File: src/rtl/lsu_mem_initiator.sv
// ---------------------------------------------------------------------------
// lsu_mem_initiator
//   Load/store unit between the MEM pipeline stage and a word-wide data
//   memory. Takes one request at a time, drives word-aligned accesses with
//   byte enables, and splits an access that straddles a word boundary into
//   two word accesses. Load data is merged, lane-aligned and sign/zero
//   extended into a single-cycle response.
//
// Parameters
//   ALLOW_MISALIGNED : 1 = split misaligned accesses, 0 = report them as errors
//   ADDR_W           : byte address width
//
// Ports
//   clk, rst                      clock, asynchronous active-high reset
//   req_valid/req_ready           request handshake (ready only when idle)
//   req_we, req_funct3            store flag, RV32I size/sign code
//   req_addr, req_wdata           byte address, LSB-justified store data
//   resp_valid/resp_rdata/err     one-cycle completion pulse with result
//   mem_req/we/addr/be/wdata      memory strobe, write flag, word address,
//                                 byte lanes, lane-positioned write data
//   mem_rdata                     read data, one cycle after a read strobe
// ---------------------------------------------------------------------------
module lsu_mem_initiator #(
  parameter bit ALLOW_MISALIGNED = 1'b1,
  parameter int ADDR_W           = 32
) (
  input  logic              clk,
  input  logic              rst,
  input  logic              req_valid,
  output logic              req_ready,
  input  logic              req_we,
  input  logic [2:0]        req_funct3,
  input  logic [ADDR_W-1:0] req_addr,
  input  logic [31:0]       req_wdata,
  output logic              resp_valid,
  output logic [31:0]       resp_rdata,
  output logic              resp_err,
  output logic              mem_req,
  output logic              mem_we,
  output logic [ADDR_W-1:0] mem_addr,
  output logic [3:0]        mem_be,
  output logic [31:0]       mem_wdata,
  input  logic [31:0]       mem_rdata
);

  typedef enum logic [2:0] {
    S_IDLE, S_ACC0, S_CAP0, S_ACC1, S_CAP1, S_DONE
  } state_e;

  // Everything about the accepted request that later states need.
  typedef struct packed {
    logic              we;
    logic [2:0]        funct3;
    logic [ADDR_W-1:0] word0;
    logic [1:0]        off;
    logic [7:0]        mask;      // byte lanes over two consecutive words
    logic              split;
    logic              err;
    logic [31:0]       wdata_rot; // store data already in its byte lanes
  } req_t;

  function automatic logic [31:0] rotl_bytes(input logic [31:0] w, input logic [1:0] off);
    logic [63:0] t;
    t = {w, w} << {off, 3'b000};
    return t[63:32];
  endfunction

  function automatic logic [31:0] extract(input logic [31:0] hi, input logic [31:0] lo,
                                          input logic [1:0] off);
    logic [63:0] t;
    t = {hi, lo} >> {off, 3'b000};
    return t[31:0];
  endfunction

  function automatic logic [31:0] extend(input logic [2:0] f3, input logic [31:0] v);
    case (f3)
      3'b000:  return {{24{v[7]}}, v[7:0]};
      3'b001:  return {{16{v[15]}}, v[15:0]};
      3'b100:  return {24'h0, v[7:0]};
      3'b101:  return {16'h0, v[15:0]};
      default: return v;
    endcase
  endfunction

  // ---------------- request decode ----------------
  req_t       dec;
  logic [3:0] dec_base;
  logic       dec_illegal;
  logic       dec_misal;

  // NOTE: every variable written in an always_comb gets a value before any
  // branch; a path that leaves one unassigned would infer a latch.
  always_comb begin
    dec_base = 4'b0000;
    case (req_funct3[1:0])
      2'b00:   dec_base = 4'b0001;
      2'b01:   dec_base = 4'b0011;
      2'b10:   dec_base = 4'b1111;
      default: dec_base = 4'b0000;
    endcase
    dec_illegal = req_we ? (req_funct3 > 3'b010)
                         : (req_funct3 inside {3'b011, 3'b110, 3'b111});
    dec_misal   = ((req_funct3[1:0] == 2'b01) && (req_addr[1:0] == 2'b11)) ||
                  ((req_funct3[1:0] == 2'b10) && (req_addr[1:0] != 2'b00));

    dec.we        = req_we;
    dec.funct3    = req_funct3;
    dec.word0     = {req_addr[ADDR_W-1:2], 2'b00};
    dec.off       = req_addr[1:0];
    dec.mask      = {4'b0000, dec_base} << req_addr[1:0];
    dec.split     = |dec.mask[7:4];
    dec.err       = dec_illegal || (dec_misal && !ALLOW_MISALIGNED);
    dec.wdata_rot = rotl_bytes(req_wdata, req_addr[1:0]);
  end

  // ---------------- state and registered outputs ----------------
  state_e            state_q, state_d;
  req_t              cur_q, cur_d;
  logic [31:0]       rd0_q, rd0_d, rd1_q, rd1_d;
  logic              req_ready_q, req_ready_d;
  logic              resp_valid_q, resp_valid_d;
  logic              resp_err_q, resp_err_d;
  logic [31:0]       resp_rdata_q, resp_rdata_d;
  logic              mem_req_q, mem_req_d;
  logic              mem_we_q, mem_we_d;
  logic [ADDR_W-1:0] mem_addr_q, mem_addr_d;
  logic [3:0]        mem_be_q, mem_be_d;
  logic [31:0]       mem_wdata_q, mem_wdata_d;

  always_comb begin
    state_d = state_q;
    cur_d   = cur_q;
    rd0_d   = rd0_q;
    rd1_d   = rd1_q;

    case (state_q)
      S_IDLE: if (req_valid) begin
        cur_d   = dec;
        rd0_d   = 32'h0;
        rd1_d   = 32'h0;   // unsplit loads merge against a zero upper word
        state_d = dec.err ? S_DONE : S_ACC0;
      end
      S_ACC0:  state_d = cur_q.we ? (cur_q.split ? S_ACC1 : S_DONE) : S_CAP0;
      S_CAP0: begin
        rd0_d   = mem_rdata;
        state_d = cur_q.split ? S_ACC1 : S_DONE;
      end
      S_ACC1:  state_d = cur_q.we ? S_DONE : S_CAP1;
      S_CAP1: begin
        rd1_d   = mem_rdata;
        state_d = S_DONE;
      end
      S_DONE:  state_d = S_IDLE;
      default: state_d = S_IDLE;
    endcase

    // Outputs are registered, so they are decoded from the next state and
    // next capture values; read data captured this cycle feeds the result.
    req_ready_d  = (state_d == S_IDLE);
    mem_req_d    = (state_d == S_ACC0) || (state_d == S_ACC1);
    mem_we_d     = mem_req_d && cur_d.we;
    mem_wdata_d  = mem_req_d ? cur_d.wdata_rot : 32'h0;
    mem_addr_d   = '0;
    mem_be_d     = 4'b0000;
    if (state_d == S_ACC0) begin
      mem_addr_d = cur_d.word0;
      mem_be_d   = cur_d.mask[3:0];
    end else if (state_d == S_ACC1) begin
      mem_addr_d = cur_d.word0 + ADDR_W'(4);   // wraps at the top of memory
      mem_be_d   = cur_d.mask[7:4];
    end
    resp_valid_d = (state_d == S_DONE);
    resp_err_d   = resp_valid_d && cur_d.err;
    resp_rdata_d = (resp_valid_d && !cur_d.we && !cur_d.err)
                 ? extend(cur_d.funct3, extract(rd1_d, rd0_d, cur_d.off))
                 : 32'h0;
  end

  // NOTE: state registers use non-blocking assignments so every flop samples
  // pre-edge values regardless of process evaluation order.
  always_ff @(posedge clk or posedge rst) begin
    if (rst) begin
      state_q      <= S_IDLE;
      cur_q        <= '0;
      rd0_q        <= 32'h0;
      rd1_q        <= 32'h0;
      req_ready_q  <= 1'b1;
      resp_valid_q <= 1'b0;
      resp_err_q   <= 1'b0;
      resp_rdata_q <= 32'h0;
      mem_req_q    <= 1'b0;
      mem_we_q     <= 1'b0;
      mem_addr_q   <= '0;
      mem_be_q     <= 4'b0000;
      mem_wdata_q  <= 32'h0;
    end else begin
      state_q      <= state_d;
      cur_q        <= cur_d;
      rd0_q        <= rd0_d;
      rd1_q        <= rd1_d;
      req_ready_q  <= req_ready_d;
      resp_valid_q <= resp_valid_d;
      resp_err_q   <= resp_err_d;
      resp_rdata_q <= resp_rdata_d;
      mem_req_q    <= mem_req_d;
      mem_we_q     <= mem_we_d;
      mem_addr_q   <= mem_addr_d;
      mem_be_q     <= mem_be_d;
      mem_wdata_q  <= mem_wdata_d;
    end
  end

  assign req_ready  = req_ready_q;
  assign resp_valid = resp_valid_q;
  assign resp_err   = resp_err_q;
  assign resp_rdata = resp_rdata_q;
  assign mem_req    = mem_req_q;
  assign mem_we     = mem_we_q;
  assign mem_addr   = mem_addr_q;
  assign mem_be     = mem_be_q;
  assign mem_wdata  = mem_wdata_q;

endmodule
File: config.mk
export PLATFORM = asap7
export DESIGN_NAME = lsu_mem_initiator
export DESIGN_NICKNAME = d
export VERILOG_FILES = /design/src/rtl/lsu_mem_initiator.sv
export SDC_FILE = /design/constraint.sdc
export NUM_CORES = 1
export LEC_CHECK = 0
export BUFFER_PORTS_ARGS = -buffer_cell BUFx2_ASAP7_75t_R
export CORE_MARGIN = 0.5
export CORE_UTILIZATION = 50
export CORNER = BC
export CTS_CLUSTER_SIZE = 10
export DETAILED_ROUTE_END_ITERATION = 10
export GPL_TIMING_DRIVEN = 0
export HOLD_SLACK_MARGIN = 8.0
export PLACE_DENSITY = 0.72
export SLEW_MARGIN = 20
export SYNTH_ARGS = -nofsm -noshare
export SYNTH_HDL_FRONTEND = slang
export SYNTH_SLANG_ARGS = --single-unit
File: constraint.sdc
# times in ps, capacitances in fF
create_clock -name clk -period 1470 [get_ports clk]
set_input_delay 73.5 -clock clk [delete_from_list [all_inputs] [get_ports clk]]
set_output_delay 73.5 -clock clk [all_outputs]
set_load 5 [all_outputs]
==> flow_summary.ini, run 1 <==
[synth]
synth_top_cells_by_area = DFFASRHQNx1 46%, AND2x2 5.2%, INVx1 4.8%, BUFx2 4.5%, OA211x2 4.4%
synthDistinctLibCells = 45
synth_xor_area_share_pct = 0.0804
syn_avg_cell_area_um2 = 0.146
synth_cells = 1369
yosysWarningCount = 1
synthAdderAreaFrac_pct = 0
synth_top_area_cell = DFFASRHQNx1
yosysSeqAreaShare_pct = 46.2
async_flop_share_pct = 100
synth_top_area_share_pct = 46.2
synth_compound_area_share_pct = 28.9
syn-cell-area_um2 = 199
synth_comb_area_leader = compound AO/OA/AOI/OAI gates
synthSimpleGateAreaFrac_pct = 13.7
synth_ff_type = DFFASRHQNx1
ys_ff_latch = 243

[setup_path]
critPathMaxFanout = 10
worst_path_largest_cell_delay_ps = 44
cp_cell_sequence = BUFx6f, AND4x2, BUFx6f, BUFx12f, BUFx4f, AND2x2, AO21x1, AND3x1, BUFx2, OA21x2
crit_required_ps = 1531
critPathSlowestCell = DFFASRHQNx1
arrival_ps = 370
setup.worst_path.end_class = flop
critPathBufInv = 5
cpMostUsedCell = BUFx6f
worst_setup_path_start_kind = flop
worstSetupPathType = reg2reg
crit_family = buffers and inverters

[finish]
n_antenna_cell = 0
drive_above_1_share_pct = 40.7
nets = 1955
nFillCells = 2089
ff_latch_area_um2 = 92.1
multiInputGateArea_um2 = 85.1
fin_cells = 2009
area_growth_pct = 18.9

[routing]
drt_iter0_markers = 447
dr_total_vias = 15580
wl_mm = 4.97
ant_nets = 0
drt_first_pass_iters = 5
via_per_inst = 7.76
drt_drc_violations_left = 0
post_drt_wl_per_cell_um = 2.47

[floorplanning]
rows = 73
core_area_um2 = 393
start_util_pct = 50.8
dieArea_um2 = 440
io_pins = 208
die_x_um = 21.0
die_h_um = 21.0

[placement]
port-buffer-count = 205
placed_cells = 1967
gp_congestion = 0.610
dp_hpwl_mm = 3.79

[clocking]
clk_pin_slew_worst_paths_ps = 12
worstSkewPairLatency_ps = 78
cts_made_buffers = 29
clkSinkCount = 243
cts_resized = 0
htree_levels = 1
clockBufferDepth = 3
clock-root-buffer = BUFx4
tritoncts = built
cts_setup_buffers = 0
postCtsHoldBufs = 0

[worst_hold_path]
hp-class = in2reg

[sta]
relSlewSlack_pct = 61.8
fin_crit_ps = 309
worst_slew_pin_slew_ps = 122
rsz0062_at_grt = no
drv_slew = 0
fin_skew_ps = 5.90
finalHoldViolCount = 0
timing.setup.tns_ps = 0
fmaxAchievable_mhz = 3230
period_share_pct = 21.1
setup_violations = 0

[power]
vdd_drop_max_v = 0.00135
leakagePower_nw = 112
p_int_uw = 803
p_clk_share_pct = 14.3
powerDensity_nw_per_um2 = 5650
seqPwrFrac_pct = 29.4
power_frac_comb_pct = 56.3
p_sw_uw = 536
p_sw_share_pct = 40.0

[outcome]
outcome = complete, no violations

[grt]
use_m4_pct = 2.56
grt_remaining_overflow = 0
grt_pass1_wl_mm = 7.47
grt_pass1_vias = 13685
m2_usage_pct = 31.9
grt_usage_pct = 13.6
grt_max_degree = 50
m3_usage_pct = 28.5
grt.busiest_layer = M2

[job]
drv_cap = 0
sequential cells by signal, summed over array words and instances, names as in the netlist:
signal,flops
cur_q,79
mem_addr,32
mem_be,4
mem_req,1
mem_wdata,32
mem_we,1
rd0_q,32
rd1_q,24
req_ready,1
resp_err,1
resp_rdata,32
resp_valid,1
state_q,3
metal layers:
layer | vias up | part of all wire, % | wire length, um
M3 | 1378 | 50 | 2470
M4 | 244 | 12 | 611
M1 | 5452 | - | -
M6 | 0 | 0 | 0
M2 | 8504 | 34 | 1670
M5 | 2 | 4.3 | 214
M7 | - | 0 | 0
power groups by stage:
stage	sequential, mW	clock, mW	combinational (mW)
4_1_cts	0.394	0.193	0.746
2_1_floorplan	0.396	0	0.618
5_1_grt	0.398	0.201	0.778
6_report	0.394	0.192	0.754
3_5_place_dp	0.399	0	0.745
3_3_place_gp	0.403	0	0.737
final timing paths:
check                            startpoint              to  slack (ps)  depth (start not counted)
worst max-delay path             state_q[1]  resp_rdata[14]        1161                         10
worst min-delay path            req_addr[5]       cur_q[49]          13                          2
worst max register to register   state_q[1]  resp_rdata[14]        1161                         10
worst min register to register    cur_q[34]       cur_q[34]          37                          1
max in group asynchronous               rst       req_ready        1304                          5
min in group asynchronous               rst   resp_rdata[2]          14                          2
cell usage in the layout (no fill, tap or decap), drive strengths merged, types with 5 or more instances in the layout:
cell type	n
OAI21	9
AO222	43
AND2	119
OR3	25
OA211	76
OA31	17
OA22	6
AND3	20
DFFASRHQN	243
AO32	62
AO21	83
OR2	15
INV	222
OR4	5
AOI21	43
OA21	65
NAND3	12
TIEHI	243
NOR3	6
AND4	10
NOR2	40
NAND2	31
AOI22	12
AO22	8
AOI211	32
BUF	403
synth_stat cells (25+ instances only):
cell / count
AOI21x1: 43
AO32x1: 62
INVx1: 220
OA211x2: 76
NOR2x1: 40
AND2x2: 119
OA21x2: 65
BUFx2: 122
NAND2x1: 30
AOI211x1: 32
OR3x1: 25
DFFASRHQNx1: 243
AO21x1: 83
AO222x2: 43
area by class of cell:
type                            instances  share of cell area (%)
Sequential cell                       243                    38.9
Multi-Input combinational cell        752                    35.9
Timing Repair Buffer                  210                    6.98
Buffer                                152                    5.26
Tie cell                              243                    4.48
Inverter                              221                    4.10
Clock buffer                           41                    2.61
Tap cell                              146                    1.80
Clock inverter                          1                  0.0307
through the flow:
step           setup slack, ps  hold slack (ps)  power (mW)  utilization [%]  cell area [um^2]
2_1_floorplan              768             35.2        1.01                -               210
3_3_place_gp               582             36.3        1.14             58.4               229
3_5_place_dp              1141             36.6        1.14             58.8               231
4_1_cts                   1168             10.1        1.33             60.4               237
5_1_grt                   1159             8.89        1.38             60.4               237
6_report                  1161             13.1        1.34             60.4               237
cell families (layout without fill, tap and decap cells):
logic type | Yosys count | count (layout)
other cells | 1 | 243
compound gates | 462 | 462
buf+inv | 373 | 625
flops | 243 | 243
xor+xnor | 1 | 1
simple gates | 289 | 289
No activity file was read; power rests on OpenSTA's default activity.
==> run 2, diff against run 1 <==
Settings changed: PLACE_DENSITY 0.72 to 0.75.
Clock period 1470 ps to 280 ps, I/O delays scaled along.
==> flow_summary.ini, run 2 (same netlist as run 1, synthesis figures left out) <==
[outcome]
outcome = complete, but fails checks
violations = negative setup slack

[setup_path]
arrival_ps = 342
critPathBufInv = 4
critPathSlowestCell = DFFASRHQNx1
critPathMaxFanout = 6
cp_cell_sequence = BUFx6f, AND4x2, BUFx6f, BUFx12f, BUFx12f, NAND3x2, AO222x2, OR4x2, AO211x2, AOI22x1
setup.worst_path.end_class = flop
worst_setup_path_start_kind = flop
worst_path_largest_cell_delay_ps = 43
crit_required_ps = 340
worstSetupPathType = reg2reg
crit_family = simple AND/OR/NAND/NOR gates

[sta]
setup_violations = 3
worst_slew_pin_slew_ps = 127
drv_slew = 0
finalHoldViolCount = 0
timing.setup.tns_ps = -5.53
setup_ws_ps = -2.73
fmaxAchievable_mhz = 3540
fin_skew_ps = 5.32
fin_crit_ps = 283
relSlewSlack_pct = 60.3
holdWs_ps = 9.73
rsz0062_at_grt = yes
period_share_pct = 101

[worst_hold_path]
hp-class = in2reg

[floorplanning]
die_x_um = 21.0
dieArea_um2 = 440
start_util_pct = 50.8
die_h_um = 21.0
rows = 73
core_area_um2 = 393
io_pins = 208

[routing]
ant_nets = 0
drt_iter0_markers = 451
wl_mm = 5.81
via_per_inst = 7.24
post_drt_wl_per_cell_um = 2.31
drt_drc_violations_left = 0
drt_first_pass_iters = 4
dr_total_vias = 18214

[finish]
fin_cells = 2517
largest_register_ffs = 79
regMostFlops = cur_q
n_antenna_cell = 0
nets = 2466
drive_above_1_share_pct = 53.9
fin_util_pct = 70.3
area_growth_pct = 38.5
layout_commonest_cell = BUFx2
most-common-layout-cells = 811 x BUFx2, 243 x DFFASRHQNx1, 243 x TIEHIx1, 218 x INVx1, 118 x AND2x2

[clocking]
clockBufferDepth = 3
worstSkewPairLatency_ps = 76
cts_made_buffers = 29
clock-root-buffer = BUFx4
tritoncts = built
clkSinkCount = 243
clk_pin_slew_worst_paths_ps = 12
htree_levels = 1

[grt]
grt_pass1_vias = 16223
grt_usage_pct = 15.2
grt_pass1_wl_mm = 8.43
grt_max_degree = 80
grt_remaining_overflow = 0

[placement]
placed_cells = 1965
gp_congestion = 0.604
port-buffer-count = 205
pre_cts_ws_ps = -14.1
dp_hpwl_mm = 3.77

[power]
powerDensity_nw_per_um2 = 27800
leakagePower_nw = 140
vdd_drop_max_v = 0.00845

[job]
drv_cap = 0
==> run 2: cell types whose count changed in the layout (fill, tap and decap cells not counted), sizes merged <==
cell  previous run  this run
INV            222       221
BUF            403       912
==> run 2: worst paths after layout <==
kind	depth (start not counted)	start	endpoint	slack [ps]
max in group asynchronous	9	rst	req_ready	97
setup reg to reg	10	state_q[2]	mem_addr[25]	-3
hold reg to reg	1	cur_q[36]	cur_q[36]	37
setup / recovery	10	state_q[2]	mem_addr[25]	-3
min in group asynchronous	6	rst	rd1_q[3]	13
hold / removal	7	req_wdata[30]	cur_q[30]	10
==> run 2: area by class of cell <==
cell class / instances / area (um^2)
fillers: 1914 / 117
plain buffers: 149 / 13.0
multi-input cells: 752 / 85.9
well taps: 146 / 4.26
clock buffers: 39 / 6.21
repair buffers: 724 / 54.2
flip-flops and latches: 243 / 92.1
inverters: 221 / 9.77
tie cells: 243 / 10.6
==> run 2: worst register-to-register path, stage by stage (launching register included) <==
cell         delay [ps]
DFFASRHQNx1          43
BUFx6f               16
AND4x2               37
BUFx6f               20
BUFx12f              18
BUFx12f              14
NAND3x2              11
AO222x2              33
OR4x2                41
AO211x2              22
AOI22x1              12
==> run 2: metrics by stage <==
stage	power, mW	instance area [um^2]
finish	7.69	276
global route	7.87	276
CTS	7.42	266
detailed placement	5.99	230
global placement	5.96	229
floorplan	5.31	210
==> run 2: where the power goes <==
group / internal [mW] / switching, mW
Clock: 0.565 / 0.448
Combinational: 2.26 / 2.33
Sequential: 1.85 / 0.229
Total: 4.68 / 3.01
==> run 2: what timing repair did <==
| item | CTS | global route |
|---|---|---|
| pin swaps | 0 | 14 |
| gates resized for setup | 7 | 42 |
| setup buffers | 0 | 24 |
| hold buffers | 401 | 85 |
| endpoints found under the setup margin | 32 | 58 |
| cloned | 0 | 6 |
| hold endpoints to repair | 330 | 63 |
==> run 2: metal layers <==
layer  routed length [um]  GRT usage, %
M2                   1670          32.7
M3                   3040          33.5
M4                    842          3.43
M5                    256          4.35
M6                      0             0
M7                      2             0
==> run 3, diff against run 2 <==
Settings changed: CORE_UTILIZATION 50 to 40, PLACE_DENSITY 0.75 to unset.
==> flow_summary.ini, run 3 (same netlist as run 1, synthesis figures left out) <==
[placement]
placed_cells = 1983
gp_congestion = 0.583
dp_hpwl_mm = 4.00
pre_cts_ws_ps = -13.0
port-buffer-count = 205

[finish]
ff_latch_area_um2 = 92.1
fin_cells = 2510
n_antenna_cell = 0
nFillCells = 2545
largest_register_ffs = 79
most-common-layout-cells = 771 x BUFx2, 243 x DFFASRHQNx1, 243 x TIEHIx1, 218 x INVx1, 118 x AND2x2
area_growth_pct = 40.2
drive_above_1_share_pct = 53.6
multiInputGateArea_um2 = 86.2
nets = 2449
regMostFlops = cur_q
layout_commonest_cell = BUFx2

[setup_path]
crit_required_ps = 337
worstSetupPathType = reg2reg
arrival_ps = 341
r2r-start = state_q[1]
setup.worst_path.end_class = flop
r2r_cells = 10
worst_setup_path_start_kind = flop
startpoint = state_q[1]
critPathMaxFanout = 7

[routing]
via_per_inst = 7.11
dr_total_vias = 17846
ant_nets = 0
drt_drc_violations_left = 0
drt_first_pass_iters = 4
wl_m3_mm = 3.07
post_drt_wl_per_cell_um = 2.37
drt_iter0_markers = 426
dr_wl_m4_um = 604
m2_length_mm = 2.05
wl_mm = 5.96
topRoutingLayerUsed = M5

[clocking]
worstSkewPairLatency_ps = 76
cts_made_buffers = 28
htree_levels = 1
clockBufferDepth = 3
clk_pin_slew_worst_paths_ps = 9
tritoncts = built
clkSinkCount = 243
clock-root-buffer = BUFx8

[sta]
drv_slew = 0
rsz0062_at_grt = yes
worst_slew_pin_slew_ps = 210
fmaxAchievable_mhz = 3530
fin_crit_ps = 284
period_share_pct = 101
fin_skew_ps = 7.79
finalHoldViolCount = 0
relSlewSlack_pct = 34.3
setup_ws_ps = -3.59
setup_violations = 3

[grt]
grt_usage_pct = 12.9
grt_remaining_overflow = 0
grt_pass1_wl_mm = 8.71
grt_max_degree = 83
grt_pass1_vias = 16023

[floorplanning]
io_pins = 208
rows = 82
die_x_um = 23.3
core_area_um2 = 493
dieArea_um2 = 544
die_h_um = 23.3
start_util_pct = 40.5

[job]
drv_cap = 0

[worst_hold_path]
hp-class = in2async

[power]
total_power_mw = 8.14
vdd_drop_max_v = 0.00875
leakagePower_nw = 145
powerDensity_nw_per_um2 = 29100

[outcome]
violations = negative setup slack
outcome = complete, but fails checks
==> run 3: changes by cell type in the layout (fill, tap and decap cells not counted), sizes merged <==
cell	delta
BUF	-26
INV	+1
==> run 3: where the power goes <==
part           internal (mW)  switching [mW]
logic                   2.29            2.34
registers               1.85           0.217
clock network          0.903           0.532
==> run 3: final cells by class <==
| type | count | share of cell area, % |
|---|---|---|
| sequential | 243 | 33.0 |
| tie | 243 | 3.80 |
| buffer | 149 | 4.83 |
| timing repair buffer | 708 | 19.1 |
| tap | 164 | 1.71 |
| clock buffer | 29 | 3.17 |
| multi-input combinational | 752 | 30.9 |
| inverter | 221 | 3.50 |
| clock inverter | 1 | 0.0365 |
==> run 3: worst paths after layout <==
check / endpoint / slack (ps)
min in group clk: cur_q[29] / 10
max reg2reg: mem_addr[17] / -4
max: mem_addr[17] / -4
min reg2reg: cur_q[34] / 37
min: resp_rdata[5] / 10
max in group asynchronous: req_ready / 110
==> run 3: what timing repair did <==
item,CTS,global route
pin swaps,7,34
cloned,1,6
hold endpoints to repair,378,35
resized for setup,24,43
setup buffers,7,33
setup endpoints to repair,37,63
hold buffers,405,48
==> run 3: worst max-delay path: stages (launching register included) <==
cell and delay [ps]:
DFFASRHQNx1 44, BUFx6f 16, AND4x2 32, BUFx6f 19, BUFx12f 16, BUFx12f 16, NAND3x1 11, AO222x2 30
OR4x2 40, OR3x1 26, AOI21x1 8
==> run 3: per-layer routing <==
metal | track usage [%] | vias to the layer above
M5 | 3.19 | 0
M2 | 29.1 | 9795
M6 | 0 | 0
M1 | - | 6426
M3 | 27.9 | 1391
M7 | 0 | -
M4 | 2.40 | 234
==> run 3: stage by stage <==
stage | cell area (um^2) | util, % | TNS [ps] | hold slack (ps)
global route | 279 | 56.7 | -56.1 | 8.24
finish | 279 | 56.7 | -4.10 | 9.69
global placement | 230 | 46.6 | -309 | 32.5
floorplan | 210 | - | 0 | 18.1
detailed placement | 231 | 46.8 | -255 | 24.0
CTS | 271 | 55.0 | -29.7 | -18.8
